File: src/rtl/fs_ratio_scheduler.sv
// fs_ratio_scheduler: measures bck rising edges per lrck frame in the mclk domain,
// classifies the source as 32fs/64fs/128fs, and drives the converter select and DAC mute.
// Ports:
//   mclk          - system clock (>= 4x max bck frequency)
//   rst_n         - asynchronous active-low reset
//   bck, lrck     - source bit/frame clocks, asynchronous to mclk
//   mode_sel[1:0] - converter select: 00 none, 01 32fs, 10 64fs, 11 128fs
//   mute          - DAC mute, 1 = muted
//   locked        - high only while the FSM is in the locked state
//   bck_per_frame - last completed frame count, saturating at 255
module fs_ratio_scheduler #(
  parameter int unsigned LOCK_FRAMES   = 4,
  parameter int unsigned SETTLE_FRAMES = 8,
  parameter int unsigned TOL           = 2,
  parameter int unsigned TIMEOUT_CYC   = 65535
) (
  input  logic       mclk,
  input  logic       rst_n,
  input  logic       bck,
  input  logic       lrck,
  output logic [1:0] mode_sel,
  output logic       mute,
  output logic       locked,
  output logic [7:0] bck_per_frame
);

  localparam int unsigned MW = $clog2(LOCK_FRAMES + 1);
  localparam int unsigned SW = $clog2(SETTLE_FRAMES + 1);
  localparam int unsigned CW = $clog2(TIMEOUT_CYC + 1);

  typedef enum logic [1:0] {StUnlocked, StVerify, StSettle, StLocked} state_e;

  // Class code 00 doubles as INVALID since every valid class is non-zero.
  function automatic logic [1:0] classify(logic [7:0] n);
    int unsigned v;
    v = 32'(n);
    if (v + TOL >= 32'd32 && v <= 32'd32 + TOL) return 2'b01;
    if (v + TOL >= 32'd64 && v <= 32'd64 + TOL) return 2'b10;
    if (v + TOL >= 32'd128 && v <= 32'd128 + TOL) return 2'b11;
    return 2'b00;
  endfunction

  logic          bck_s1_q, bck_s2_q, bck_d3_q, bck_rise_q, bck_rise_d;
  logic          lr_s1_q, lr_s2_q, lr_d3_q, lr_rise_q, lr_rise_d;
  state_e        state_q, state_d;
  logic [1:0]    cand_q, cand_d, mode_q, mode_d, cls;
  logic [MW-1:0] match_q, match_d;
  logic [SW-1:0] settle_q, settle_d;
  logic [CW-1:0] cyc_q, cyc_d;
  logic [7:0]    cnt_q, cnt_d, bpf_q, bpf_d;
  logic          mute_q, mute_d, locked_q, locked_d, armed_q, armed_d;
  logic          frame_done, timeout;

  assign bck_rise_d = bck_s2_q & ~bck_d3_q;
  assign lr_rise_d  = lr_s2_q & ~lr_d3_q;
  assign cls        = classify(cnt_q);
  // The first lrck edge after reset/timeout only arms: that frame was partial.
  assign frame_done = lr_rise_q & armed_q;
  assign timeout    = ~lr_rise_q & (32'(cyc_q) == TIMEOUT_CYC - 32'd1);

  // Frame counter, timeout counter and arming.
  always_comb begin
    cnt_d   = cnt_q;
    cyc_d   = cyc_q;
    armed_d = armed_q;
    bpf_d   = bpf_q;
    if (lr_rise_q) begin
      // A bck edge coincident with lrck belongs to the new frame.
      cnt_d   = bck_rise_q ? 8'd1 : 8'd0;
      cyc_d   = '0;
      armed_d = 1'b1;
      if (frame_done) bpf_d = cnt_q;
    end else begin
      if (bck_rise_q && cnt_q != 8'hff) cnt_d = cnt_q + 8'd1;
      if (cyc_q != CW'(TIMEOUT_CYC)) cyc_d = cyc_q + CW'(1);
    end
    if (timeout) begin
      armed_d = 1'b0;
      cnt_d   = '0;
    end
  end

  // Lock/settle FSM; all transitions except timeout happen on frame_done.
  always_comb begin
    state_d  = state_q;
    cand_d   = cand_q;
    match_d  = match_q;
    settle_d = settle_q;
    mode_d   = mode_q;
    mute_d   = mute_q;
    locked_d = locked_q;
    if (timeout) begin
      state_d  = StUnlocked;
      mode_d   = 2'b00;
      mute_d   = 1'b1;
      locked_d = 1'b0;
    end else if (frame_done) begin
      unique case (state_q)
        StUnlocked: begin
          mute_d = 1'b1;
          mode_d = 2'b00;
          if (cls != 2'b00) begin
            cand_d  = cls;
            match_d = MW'(1);
            state_d = StVerify;
          end
        end
        StVerify: begin
          mute_d = 1'b1;
          if (cls == 2'b00) begin
            state_d = StUnlocked;
            mode_d  = 2'b00;
          end else if (cls == cand_q) begin
            match_d = match_q + MW'(1);
            if (32'(match_q) + 32'd1 == LOCK_FRAMES) begin
              mode_d   = cand_q;
              settle_d = '0;
              state_d  = StSettle;
            end
          end else begin
            cand_d  = cls;
            match_d = MW'(1);
          end
        end
        StSettle: begin
          mute_d = 1'b1;
          if (cls == mode_q) begin
            settle_d = settle_q + SW'(1);
            if (32'(settle_q) + 32'd1 == SETTLE_FRAMES) begin
              state_d  = StLocked;
              mute_d   = 1'b0;
              locked_d = 1'b1;
            end
          end else begin
            state_d = StUnlocked;
            mode_d  = 2'b00;
          end
        end
        StLocked: begin
          if (cls != mode_q) begin
            mute_d   = 1'b1;
            locked_d = 1'b0;
            if (cls != 2'b00) begin
              cand_d  = cls;
              match_d = MW'(1);
              state_d = StVerify;
            end else begin
              state_d = StUnlocked;
              mode_d  = 2'b00;
            end
          end
        end
        default: state_d = StUnlocked;
      endcase
    end
  end

  always_ff @(posedge mclk or negedge rst_n) begin
    if (!rst_n) begin
      bck_s1_q   <= 1'b0;
      bck_s2_q   <= 1'b0;
      bck_d3_q   <= 1'b0;
      bck_rise_q <= 1'b0;
      lr_s1_q    <= 1'b0;
      lr_s2_q    <= 1'b0;
      lr_d3_q    <= 1'b0;
      lr_rise_q  <= 1'b0;
      state_q    <= StUnlocked;
      cand_q     <= 2'b00;
      match_q    <= '0;
      settle_q   <= '0;
      cyc_q      <= '0;
      cnt_q      <= '0;
      bpf_q      <= '0;
      mode_q     <= 2'b00;
      mute_q     <= 1'b1;
      locked_q   <= 1'b0;
      armed_q    <= 1'b0;
    end else begin
      bck_s1_q   <= bck;
      bck_s2_q   <= bck_s1_q;
      bck_d3_q   <= bck_s2_q;
      bck_rise_q <= bck_rise_d;
      lr_s1_q    <= lrck;
      lr_s2_q    <= lr_s1_q;
      lr_d3_q    <= lr_s2_q;
      lr_rise_q  <= lr_rise_d;
      state_q    <= state_d;
      cand_q     <= cand_d;
      match_q    <= match_d;
      settle_q   <= settle_d;
      cyc_q      <= cyc_d;
      cnt_q      <= cnt_d;
      bpf_q      <= bpf_d;
      mode_q     <= mode_d;
      mute_q     <= mute_d;
      locked_q   <= locked_d;
      armed_q    <= armed_d;
    end
  end

  assign mode_sel      = mode_q;
  assign mute          = mute_q;
  assign locked        = locked_q;
  assign bck_per_frame = bpf_q;

endmodule
File: config.mk
export PLATFORM = asap7
export DESIGN_NAME = fs_ratio_scheduler
export DESIGN_NICKNAME = d
export VERILOG_FILES = /design/src/rtl/fs_ratio_scheduler.sv
export SDC_FILE = /design/constraint.sdc
export NUM_CORES = 1
export LEC_CHECK = 0
export BUFFER_PORTS_ARGS = -buffer_cell BUFx2_ASAP7_75t_R
export CAP_MARGIN = 40
export CORE_UTILIZATION = 56
export CORNER = TC
export DETAILED_ROUTE_END_ITERATION = 10
export PLACE_DENSITY = 0.78
export SLEW_MARGIN = 5
export SYNTH_ARGS = -nofsm -noshare
export SYNTH_HDL_FRONTEND = slang
export SYNTH_SLANG_ARGS = --single-unit
File: constraint.sdc
# times in ps, capacitances in fF
create_clock -name mclk -period 330 [get_ports mclk]
set_input_delay 16.5 -clock mclk [delete_from_list [all_inputs] [get_ports mclk]]
set_output_delay 16.5 -clock mclk [all_outputs]
set_load 10 [all_outputs]
### Yosys cells after proc, flatten, opt, wreduce, memory -nomap -nowiden

Cells that the tools add are included.

* bits in registers: 56
* bits of input ports: 4
* output and inout port bits: 12
* word-level logic and storage cells: 156

* $add $sub $neg: 7
* magnitude comparators: 6
* equality and inequality tests: 26
* multiplexer cells: 67
* bitwise gates (word level): 8
* reduce and logical (&&, ||, !) cells: 23

Operator list (count)
* 2-bit 2-to-1 mux: 27
* 32-bit by 6-bit >= comparator with 1-bit output, second input constant: 1
* 32-bit by 7-bit >= comparator with 1-bit output, second input constant: 1
* 16-bit 2-to-1 mux: 2
* 8-bit 2-to-1 mux: 3
* 1-bit 2-to-1 mux: 20
* 3-bit != test, second input constant: 6
* 6-bit AND reduction: 3
* 16-bit by 1-bit adder with 16-bit output, second input constant: 1
* 16-bit == test, second input constant: 1
* 4-bit 2-to-1 mux: 4
* 16-bit != test, second input constant: 1
* 2-bit case mux with 4 select lines: 2
* 3-bit 2-to-1 mux: 4
* 2-bit != test, second input constant: 6
* 4-bit != test, second input constant: 3
* 5-bit AND reduction: 2
* 2-bit nonzero test: 5
* 8-bit by 2-bit adder with 9-bit output, second input constant: 1
* 9-bit by 8-bit >= comparator with 1-bit output, second input constant: 1
* 3-bit case mux with 3 select lines: 1
* 3-bit nonzero test: 3
* 8-bit by 1-bit adder with 8-bit output, second input constant: 1
* 8-bit by 6-bit <= comparator with 1-bit output, second input constant: 1
* other kinds (24): 37

### Depth between registers and ports, before layout

Gate-level depths: netlist of run 1.

* word-level depth: 16
* mapped depth: 10

### Worst setup path after synthesis of run 1

Ideal clock, no wire load.

* kind: reg2reg
* start point: register cyc_q[1]
* end point: register cyc_q[10]
* data arrival time: 327.6 ps
* setup slack: -16.3 ps
* cell stages (with the launch flop): 8
* path buffers: 0
* period minus slack after synthesis: 346.3 ps
* cells stage by stage: DFFASRHQNx1 OR3x1 OR4x1 OR3x1 OR3x1 OR2x2 XOR2x2 AND2x2

* longest elaborated chain between the ends: 3

RTL lines
* start: declaration: RTL line 49 `logic [CW-1:0] cyc_q, cyc_d;`
* start signal: assignment: RTL line 192 `cyc_q <= cyc_d;`
* 16-bit by 1-bit adder with 16-bit output: RTL line 75 `if (cyc_q != CW'(TIMEOUT_CYC)) cyc_d = cyc_q + CW'(1);`
* 16-bit 2-to-1 mux: RTL line 75
* 16-bit 2-to-1 mux: RTL line 67 `if (lr_rise_q) begin`

Several ways; a longest one is shown, not always the timed one. The select of a mux whose other input is x is not followed.
A chain may end at the register's enable or synchronous reset.

### Worst setup path after layout of run 1

* start point: register cnt_q[4]
* end point: register mode_q[1], in the netlist mode_sel[1]

* longest elaborated chain between the ends: 14

RTL lines
* start: declaration: RTL line 50 `logic [7:0] cnt_q, cnt_d, bpf_q, bpf_d;`
* start signal: assignment: RTL line 193 `cnt_q <= cnt_d;`
* branches (longest 8 deep; another with 32-bit by 7-bit >= comparator with 1-bit output)
* 2-bit 2-to-1 mux *: RTL line 38 `if (v + TOL >= 32'd64 && v <= 32'd64 + TOL) return 2'b10;`
* 2-bit zero test: RTL line 110 `if (cls == 2'b00) begin`
* 2-bit 2-to-1 mux: RTL line 110
* 2-bit case mux with 4 select lines: RTL line 98 `unique case (state_q)`
* 2-bit 2-to-1 mux: RTL line 97 `end else if (frame_done) begin`
* 2-bit 2-to-1 mux: RTL line 92 `if (timeout) begin`
* end signal: assignment: RTL line 195 `mode_q <= mode_d;`
* end: declaration: RTL line 46 `logic [1:0] cand_q, cand_d, mode_q, mode_d, cls;`

Every way passes the cells marked *. The select of a mux whose other input is x is not followed.

==> results summary, run 1 <==
The run finished, with violations left. The checks that failed: setup timing. The number of hold violations in the final report came to 0. The top-level port count is 16. The worst setup path is launched from a register. TritonCTS built the clock tree. The clock transition at the register clock pins on the worst setup and hold paths after CTS came out at 58 ps. The library cell with the highest instance count after synthesis is DFFASRHQNx1_ASAP7_75t_R. The floorplan step defined a core boundary enclosing 86.75 sq um.

Yosys attributes the largest share of cell area to DFFASRHQNx1_ASAP7_75t_R, AND3x1_ASAP7_75t_R, OA21x2_ASAP7_75t_R. The via count of the first global-routing pass came to 3415. The number of instances in the synthesized netlist came out at between 300 and 400. The total area of sequential cells came out at 21.23 sq um.

In the final design database the tool counted approximately 480 nets. The worst slack at placement came out at -18.32 ps. Once the floorplan was initialized, standard cells occupied 58.12% of the core.

The worst setup margin came out at -25.84 ps. In this run the power density over the cells is slightly below 6000 nW/um^2. For this run, asynchronously set or reset flops after synthesis account for 100.0%. Adding up every negative setup slack in the final design gives -180.8 ps.

The congestion estimate from routability-driven global placement came to around 0.6. Fill cells in the final layout number 423. The largest driver fanout on the critical path came out at 7. Setup repair after global routing could not meet its margin everywhere. The final routed wire length divided by cell count came out at 1.660 microns. For the pin with the worst max-slew slack, the measured transition is approximately 140 ps. The leakage power total came out at 51.90 nW.

In the routed design, unresolved DRC markers number 0. The post-synthesis sequential area ratio is 42.11%. The number of H-tree levels came out at 2.

The signal arrival time at the worst endpoint is 404 ps. The remaining global-route overflow came out at 0. The area overhead of the layout relative to synthesis is 22.53%. The synthesized area divided by synthesized cell count came out at 0.1466 sq um. The synthesis-stage register bit count is 56. The worst slew slack as a fraction of its limit came out at 55.81%. The placement row count is 34. The detail route stage leaves a number of antenna-violating nets equal to 0.

The critical path endpoint category is a register. At the worst endpoint, the required time is 378 ps. The final number of setup-violating endpoints is 13.

The tightest hold path in the finished design has a slack of 7.183 ps. The count of final max-slew check failures was 0. The global-route usage over all layers came out at 8.527%. The tool flagged a number of max-cap violations equal to 0. The number of buffers added by the clock tree synthesis step came out at 5. The fraction of the cycle the final worst path needs came out at 107.8%. The layout cell share with drive strength beyond 1 is 39.50%. The root buffer cell chosen for the clock tree is BUFx2_ASAP7_75t_R. For this run, the number of Yosys warnings is 1. The slack of the worst reg-to-reg path is -26 ps. For this run, the top clock speed supported by timing is 2.810 GHz. Summed over all instances, the cell type with the most area after synthesis is DFFASRHQNx1_ASAP7_75t_R.

The worst setup skew after layout is approximately 8.2 ps. The number of distinct library cells after synthesis is 42. The number of buffers added on ports came out at 15. The die is around 11 microns wide. The latest clock arrival within the worst-skew pair came out at 64 ps. The die outline area came out at 132.0 sq um. The clock sink count is 56. The final antenna diode count is 0. After detailed routing, the number of vias per cell comes to 6.665. The peak supply drop is between 2 and 3 mV. The detailed router finished its first iteration with between 40 and 50 violations.

The first global-routing pass estimated ~1500 microns of wire. The final critical path time including I/O delays and setup came out at about 360 ps. In the synthesized netlist, the cells that appear most often are DFFASRHQNx1_ASAP7_75t_R, INVx1_ASAP7_75t_R, AND3x1_ASAP7_75t_R, OA21x2_ASAP7_75t_R, NAND2x1_ASAP7_75t_R. The most used flip-flop cell after synthesis is DFFASRHQNx1_ASAP7_75t_R. Entering global routing, the biggest net connects 47 pins. The synthesized netlist occupies a cell area of 50.42 sq um.

The critical path is of the reg -> reg type. The maximum number of buffers from clock root to sink came out at 2. The floorplan step set the die height to 11.49 microns. The share of synthesized area in the top cell type comes to 42.11%. The detailed-placement wirelength estimate is about 690 microns. The area used by multi-input combinational logic is between 20 and 30 sq um. Before antenna repair, the detailed router went through 4 iterations.

The via total after detailed routing is 3626. The aggregate routed wire length came out at roughly 900 microns. The min-delay analysis places its worst path in the category in -> async.
[cells by family after synthesis]
| logic type | count (synthesis) | synth area share, % |
|---|---|---|
| AO/OA/AOI/OAI | 74 | 18.91 |
| XOR/XNOR | 9 | 2.863 |
| buffers and inverters | 54 | 6.825 |
| flip-flops | 56 | 42.11 |
| other | 1 | 0.08676 |
| AND/OR/NAND/NOR | 150 | 29.21 |
[power breakdown]
group	switching, W	internal [W]	total [W]
Clock	0.0000719	0.0000225	0.0000944
Combinational	0.0000651	0.0000469	0.000112
Sequential	0.00000824	0.000149	0.000157
[metal layers]
metal | track usage, % | up-vias | wire, microns
M7 | 0 | - | 0
M3 | 18.94 | 188 | 488
M6 | 0 | 0 | 0
M1 | - | 1419 | -
M4 | 1.623 | 17 | 77
M2 | 19.14 | 2002 | 326
M5 | 1.555 | 0 | 11
[registers in the layout (all words and copies together), names as in the netlist, 2 cells and up]
signal / count
bck_per_frame: 8
cand_q: 2
cnt_q: 8
cyc_q: 16
match_q: 3
mode_sel: 2
settle_q: 4
state_q: 2
[critical path, cell delays in order, from the launching register on]
cell and delay, ps:
DFFASRHQNx1_ASAP7_75t_R 87, BUFx3_ASAP7_75t_R 30, NAND3x2_ASAP7_75t_R 12, OR4x1_ASAP7_75t_R 41, BUFx3_ASAP7_75t_R 22, AO21x2_ASAP7_75t_R 28, AND3x1_ASAP7_75t_R 25, OA33x2_ASAP7_75t_R 46
NAND3x1_ASAP7_75t_R 23, OA21x2_ASAP7_75t_R 25
[repair_timing]
item / 4_1_cts / 5_1_grt
pin swaps: 24 / 22
gates resized for setup: 7 / 1
endpoints found under the setup margin: 15 / 18
hold buffers: 12 / 0
setup buffers: 7 / 7
hold endpoints to repair: 12 / 0
[final cells by class]
| cell class | instances | share of cell area [%] |
|---|---|---|
| Sequential cell | 56 | 34.36 |
| Multi-Input combinational cell | 233 | 42.11 |
| Timing Repair Buffer | 86 | 12.20 |
| Clock buffer | 5 | 0.5900 |
| Inverter | 37 | 2.691 |
| Tie cell | 56 | 3.965 |
| Clock inverter | 3 | 0.8733 |
| Tap cell | 68 | 3.210 |
[worst paths after layout]
path | from | to | cells past startpoint
worst max-delay path | cnt_q[4] | mode_sel[1] | 9
worst min-delay path | rst_n | settle_q[3] | 5
worst max register to register | cnt_q[4] | mode_sel[1] | 9
worst min register to register | lr_s2_q | lr_d3_q | 1
max in group asynchronous | rst_n | cyc_q[4] | 5
min in group mclk | lrck | lr_s1_q | 5
[cell usage in the layout (no fill, tap or decap), types with 7 or more instances in the layout]
master and instances:
BUFx3_ASAP7_75t_R 52, OA21x2_ASAP7_75t_R 23, DFFASRHQNx1_ASAP7_75t_R 56, OR2x2_ASAP7_75t_R 9
OR4x1_ASAP7_75t_R 13, OR3x1_ASAP7_75t_R 17, TIEHIx1_ASAP7_75t_R 56, AND2x2_ASAP7_75t_R 15
NAND2x1_ASAP7_75t_R 21, AND3x1_ASAP7_75t_R 28, OAI21x1_ASAP7_75t_R 10, XOR2x2_ASAP7_75t_R 7
INVx1_ASAP7_75t_R 34, BUFx2_ASAP7_75t_R 32, BUFx6f_ASAP7_75t_R 7, NOR2x1_ASAP7_75t_R 15
[metrics by stage]
step	total power [W]	cell area, sq um	instances	utilization (%)
after CTS	0.0003624	61.15	537	70.49
final	0.0003637	61.78	544	71.21
after detailed placement	0.0002680	58.32	510	67.23
after floorplan	0.0002405	52.91	399	-
after global routing	0.0003747	61.78	544	71.21
after global placement	0.0002663	58.32	510	67.23
Power figures use the tool's default switching activity.
==> run 2, diff against run 1 <==
Settings changed: CORE_UTILIZATION 56 to 60, PLACE_DENSITY 0.78 to 0.8.
Clock period 330 ps to 390 ps, I/O delays scaled along.
==> run 2 against run 1 <==
Against the previous run: the flow finishes with violations (hold timing); cell count is 9.7% lower; setup slack better by 38 ps; power shrank 22%; clock power decreased by 28%; clock skew shrank 0.64 ps; fmax decreased by 5.8%; critical path type unchanged; largest cell class unchanged; highest routed layer unchanged.
==> results summary, run 2 (synthesized netlist as in run 1, its figures left out) <==
The flow ran to the end, but the final reports show violations. The final reports fail on hold timing. The hold buffer count at CTS came out at 7. The height of the die came out at 11.17 microns. The slowest stage of the critical path is the DFFASRHQNx1_ASAP7_75t_R cell.

The number of remaining DRC errors is 0. The via count of the first global-routing pass is 3120. At the pin with the least slew margin, the transition time is 170.3 ps. The top-level port count came out at 16. The worst min-delay path category is in -> async. The register with the most flip-flops in the layout has 16 of them. The first-pass GRT wire length is 1445 microns. The global-route usage over all layers came out at between 8 and 9%. The CTS tree is built. The layout cell share with drive strength beyond 1 came out at a little under a third. The delay of the slowest cell on the worst path came out at 92 ps.

In this run, the number of DRC markers left after iteration 0 of detailed routing was 89. After the last flow step, the layout net total stands at 429. Walking the worst path, the cells encountered are OR2x2, AND4x1, OA211x2, OR5x2, AO32x1, AO221x1, AOI21x1. The register with the most flip-flops in the final layout is cyc_q. The final routed wire length divided by cell count came out at 1.788 microns. Setup repair after global routing left no endpoint under its margin.

The die outline area came out at 124.7 sq um. In the final timing run, aggregate negative setup slack is 0 ps. Counting the fill cells in the layout gives 446. The final critical path time including I/O delays and setup came out at 377.8 ps.

Compared with the post-synthesis result, the final layout area differs by 11.57%. The worst slew slack as a fraction of its limit is 46.79%. The data required time of the worst path is 429 ps.

The routed layout has 3513 vias. The first TritonRoute pass finished after 4 iterations. The overall die width came out at 11.17 microns.

The buffer type at the clock tree root is BUFx2_ASAP7_75t_R. The placer's final routability congestion estimate came out at 0.6371. The worst hold slack across all endpoints came out at -0.1934 ps. The clock transition at the register clock pins on the worst setup and hold paths after CTS came out at 50 ps.

After routing the design area is between 50 and 60 sq um. The largest driver fanout on the critical path is 11. The average via count per standard cell came out at 7.155. The number of H-tree levels is 2. The final number of setup-violating endpoints came out at 0. The placement row count came out at 33. The max-capacitance violation count came out at 0. Grouping stages by cell kind, the critical path spends the most delay in simple AND/OR/NAND/NOR gates. The routed design has 878 microns of wire.

Entering global routing, the biggest net connects 40 pins. The number of hold violations in the final report came to 1. The floorplan core area is 81.31 sq um. The critical path startpoint category is a register. The later pin in the worst-skew pair is clocked with a latency of about 59 ps. The worst setup skew after layout came out at approximately 7.6 ps. The worst setup path is captured at a register. The count of final max-slew check failures is 0.

Detailed placement ended at an HPWL of about 660 microns. The number of buffers added on ports came out at 15. The fraction of the cycle the final worst path needs is 96.87%. In this run, post-CTS repair resized a total of 0 instances. The clock passes through at most 2 buffers. The number of setup buffers added after CTS is 0.

The final antenna diode count came out at 0. Dividing total power by cell area gives a power density of 5072 nW/um^2. In this run, CTS created clock tree buffers numbering 5. The remaining global-route overflow is 0. For this configuration, the core starts out at a cell density of 62.00%. The library cells used most frequently in the layout, excluding fill and tap cells, are DFFASRHQNx1_ASAP7_75t_R, TIEHIx1_ASAP7_75t_R, INVx1_ASAP7_75t_R, AND3x1_ASAP7_75t_R, BUFx2_ASAP7_75t_R. In this run the cell area measured after placement is 55.08 sq um. In this run the remaining antenna-violating nets after routing total 0.

The clock sink count is 56. The count of buffering cells on the critical path with inverters included is 0. The maximum operating frequency is ~2.6 GHz.

VDD sags by at most 1.514 mV. For this design the static power due to leakage is a little over 40 nW. The signal arrival time at the worst endpoint came out at 417 ps.

The worst setup path is of the reg -> reg kind.
[run 2: changes by cell type in the layout (fill, tap and decap cells not counted), moves of 2 or more]
cell                change
INVx2_ASAP7_75t_R       -2
BUFx2_ASAP7_75t_R       -3
INVx1_ASAP7_75t_R       +2
BUFx3_ASAP7_75t_R      -40
BUFx6f_ASAP7_75t_R      -7
[run 2: where the power goes]
part	leakage, nW	internal (W)	switching (W)
Sequential	8.77	0.000126	0.00000852
Clock	0.495	0.0000155	0.0000520
Combinational	31.4	0.0000319	0.0000513
Total	40.7	0.000174	0.000112
[run 2: layout make-up]
type	count	area (sq um)	area share, %
clock buffer	5	0.3645	0.6480
clock inverter	2	0.1458	0.2592
inverter	37	1.633	2.903
multi-input combinational	233	25.70	45.70
sequential	56	21.23	37.74
tap	66	1.925	3.421
tie	56	2.449	4.355
timing repair buffer	36	2.799	4.977
[run 2: routing by layer]
layer  track usage, %  routed length (microns)  vias to the layer above
M1                  -                        -                     1319
M2              20.09                      325                     1989
M3              19.41                      475                      191
M4              1.688                       66                       14
M5              1.247                       11                        0
M6                  0                        0                        0
M7                  0                        0                        -
[run 2: worst paths after layout]
kind / start / to / slack, ps / depth (start not counted)
min in group mclk: bck / bck_s1_q / 20 / 5
min: rst_n / cyc_q[2] / -0.2 / 2
max: cnt_q[1] / state_q[0] / 12 / 7
max reg2reg: cnt_q[1] / state_q[0] / 12 / 7
max in group asynchronous: rst_n / bck_rise_q / 288 / 3
min reg2reg: lr_s2_q / lr_d3_q / 42 / 1
[run 2: per-stage QoR]
stage	utilization, %	setup WS, ps	std cells	hold WS [ps]	total power, W
after global routing	69.18	6.795	491	4.030	0.0002952
after detailed placement	67.74	22.45	475	25.00	0.0002203
after floorplan	-	43.67	399	-7.168	0.0002032
after CTS	69.00	16.79	489	0.3932	0.0002858
final	69.18	12.20	491	-0.1934	0.0002853
after global placement	67.74	30.09	475	25.01	0.0002190
==> run 3, diff against run 2 <==
Settings changed: BUFFER_PORTS_ARGS -buffer_cell BUFx2_ASAP7_75t_R to -buffer_cell BUFx4_ASAP7_75t_R, SLEW_MARGIN 5 to not set.
Clock period 390 ps to 440 ps, I/O delays scaled along.
==> run 3 against run 2 <==
Against the previous run: the flow now finishes without violations; clock skew fell by 0.86 ps; critical path depth stayed put; sequential power shrank 9%; setup slack better by 41 ps; via count down 1.3%; cell area decreased by 0.10%; clock power rose by 3%.
==> results summary, run 3 (synthesized netlist as in run 1, its figures left out) <==
The slack of the worst reg-to-reg path came out at about 53 ps. The buffer type at the clock tree root is BUFx2_ASAP7_75t_R. The final critical path time including I/O delays and setup came out at 386.9 ps. Global routing finished with a remaining overflow of 0.

The detailed-placement wirelength estimate came out at 650.7 microns. For this run, the top clock speed supported by timing is roughly 2.6 GHz. The number of hold violations in the final report is 0.

In this run the static leakage power is 40.61 nW. The depth of the most critical reg-to-reg path is 7. The signal on the critical path passes through XOR2x2, NOR2x1, OA211x2, OR5x2, AO32x1, AO221x1, AOI21x1.

The standard cell with the maximum stage delay on the critical path is DFFASRHQNx1_ASAP7_75t_R. The height of the die is between 10 and 15 microns. In this run the worst hold path is classified as in -> async. The library cells used most frequently in the layout, excluding fill and tap cells, are DFFASRHQNx1_ASAP7_75t_R, TIEHIx1_ASAP7_75t_R, INVx1_ASAP7_75t_R, AND3x1_ASAP7_75t_R, OA21x2_ASAP7_75t_R. The total placed cells including tap cells came out at 467. The worst slew slack as a fraction of its limit came out at 64.25%. After filler insertion, the fill cell instance count of the layout stands at 409.

The capture point of the worst path is state_q[0]. The overall die width came out at 11.17 microns. The floorplan core area came out at 81.31 sq um. After routing, the total negative slack on setup checks comes to 0 ps. Tracing the worst setup path back leads to its startpoint at cnt_q[5].

For the pin with the worst max-slew slack, the measured transition is 114.4 ps. Buffers added to address setup during post-CTS repair amount to 0. The global-route usage over all layers is 8.932%.

The sequential cells in the finished layout cover a total of 21.23 sq um. In this run the critical register-to-register path is launched from cnt_q[5]. The net count reported at finish came out at about 420. The number of antenna diodes in the final layout is 0. The area overhead of the layout relative to synthesis is 11.45%.

The flip-flop count of the largest register, all copies and words added is 16. The longest clock path from root to sink contains 2 buffers. The number of remaining DRC errors is 0.

The count of final max-slew check failures came out at 0. The final number of setup-violating endpoints came out at 0. The first-pass GRT wire length came out at 1464 microns. The first detailed-routing pass took 4 iterations. For this run, the number of standard cells in the final layout without fillers is about 480. TritonCTS built the clock tree.

STA classifies the critical path endpoint as a register. The delay of the slowest cell on the worst path is 114 ps. The endpoint identified for the worst register-to-register timing path is state_q[0].

The via count of the first global-routing pass came out at about 3200. The number of H-tree levels is 2. The detailed router finished its first iteration with 122 violations. The peak supply drop came out at 1.649 mV. The flow ran to the end, and the final reports show no timing, DRC or antenna violations.

The initial utilization of the core area, before any placement, comes to 62.00%. After clock tree synthesis, the clock-pin slew on the worst setup and hold paths is approximately 48 ps. The class of the most critical setup path is reg -> reg. The placer's final routability congestion estimate is 0.5825. The maximum number of pins on one net before global-route repair came out at 37. The via total after detailed routing came out at 3469. The number of buffers added by the clock tree synthesis step is 5. The later pin in the worst-skew pair is clocked with a latency of 59 ps.

For this block, the routed nets add up to 884 microns of wire. Port buffering added 15 buffers. The die outline area came out at 124.7 sq um. The layout cell share with drive strength beyond 1 came out at between 20% and 30%. Between clock sinks in the finished design, the worst skew comes to 6.717 ps. The average via count per standard cell is 7.167. Setup repair after global routing left no endpoint under its margin. The placement row count is 33. In this run the remaining antenna-violating nets after routing total 0. Final hold analysis gives a worst-case slack of 2.310 ps. The data required time of the worst path is 479 ps. The signal arrival time at the worst endpoint is about 430 ps. The worst setup path is launched from a register. The top-level port count is 16. The fraction of the cycle the final worst path needs is 87.93%. The clock net in this run drives a total of 56 sinks. The max-capacitance violation count is 0. Ranked by flip-flop count, first place goes to cyc_q.

The final routed wire length divided by cell count came out at approximately 1.8 microns. In this run the worst path has a maximum fanout of 12. The multi-input combinational cells in the finished layout cover a total of around 26 sq um. The power per cell area came out at 4643 nW/um^2.
-- run 3: changes by cell type in the layout (fill, tap and decap cells not counted) --
| cell | previous run | this run |
|---|---|---|
| BUFx4_ASAP7_75t_R | 0 | 15 |
| BUFx2_ASAP7_75t_R | 29 | 15 |
| BUFx3_ASAP7_75t_R | 12 | 4 |
| BUFx10_ASAP7_75t_R | 0 | 1 |
| INVx3_ASAP7_75t_R | 2 | 1 |
-- run 3: layout make-up --
type	instances	share of cell area, %
Sequential cell	56	37.78
Tap cell	66	3.425
Inverter	37	2.906
Timing Repair Buffer	28	4.515
Tie cell	56	4.359
Clock inverter	1	0.1297
Clock buffer	7	1.142
Multi-Input combinational cell	233	45.74
-- run 3: how the worst min path moves through the flow --
stage | slack (ps) | end | cells past startpoint
after floorplan | -5 | mute | 0
after global placement | 35 | lr_s1_q | 1
after detailed placement | 35 | lr_s1_q | 1
after CTS | 2 | cnt_q[1] | 3
after global routing | 2 | bck_s2_q | 3
final | 2 | bck_s2_q | 3
-- run 3: where the power goes --
part / switching [W] / total (W) / internal (W)
logic: 0.0000409 / 0.0000684 / 0.0000275
registers: 0.0000112 / 0.000123 / 0.000112
clock network: 0.0000450 / 0.0000694 / 0.0000244
total: 0.0000972 / 0.000261 / 0.000164
-- run 3: worst max-delay path: cells and delay by family (launching register included) --
kind             cells  cell delay [ps]
AND/OR/NAND/NOR      2               81
XOR/XNOR             1               53
flip-flops           1              114
AO/OA/AOI/OAI        4              119
-- run 3: repair_timing --
item                                   in CTS  in global routing
hold buffers                                9                  0
gates resized for setup                     0                  0
endpoints found under the hold margin      57                  0
-- run 3: layer usage --
layer | global-route usage [%] | wire length [microns] | vias up
M1 | - | - | 1304
M2 | 20.76 | 318 | 1962
M3 | 19.09 | 475 | 187
M4 | 1.851 | 75 | 16
M5 | 1.585 | 14 | 0
M6 | 0 | 0 | 0
M7 | 0 | 0 | -
-- run 3: through the flow --
step | cell area, sq um | worst slack (ps) | utilization, % | power, W
3_5_place_dp | 54.82 | 63.25 | 67.42 | 0.0001934
4_1_cts | 56.19 | 56.45 | 69.11 | 0.0002622
3_3_place_gp | 54.82 | 71.14 | 67.42 | 0.0001925
2_1_floorplan | 52.82 | 93.67 | - | 0.0001801
6_report | 56.19 | 53.12 | 69.11 | 0.0002609
5_1_grt | 56.19 | 45.93 | 69.11 | 0.0002697
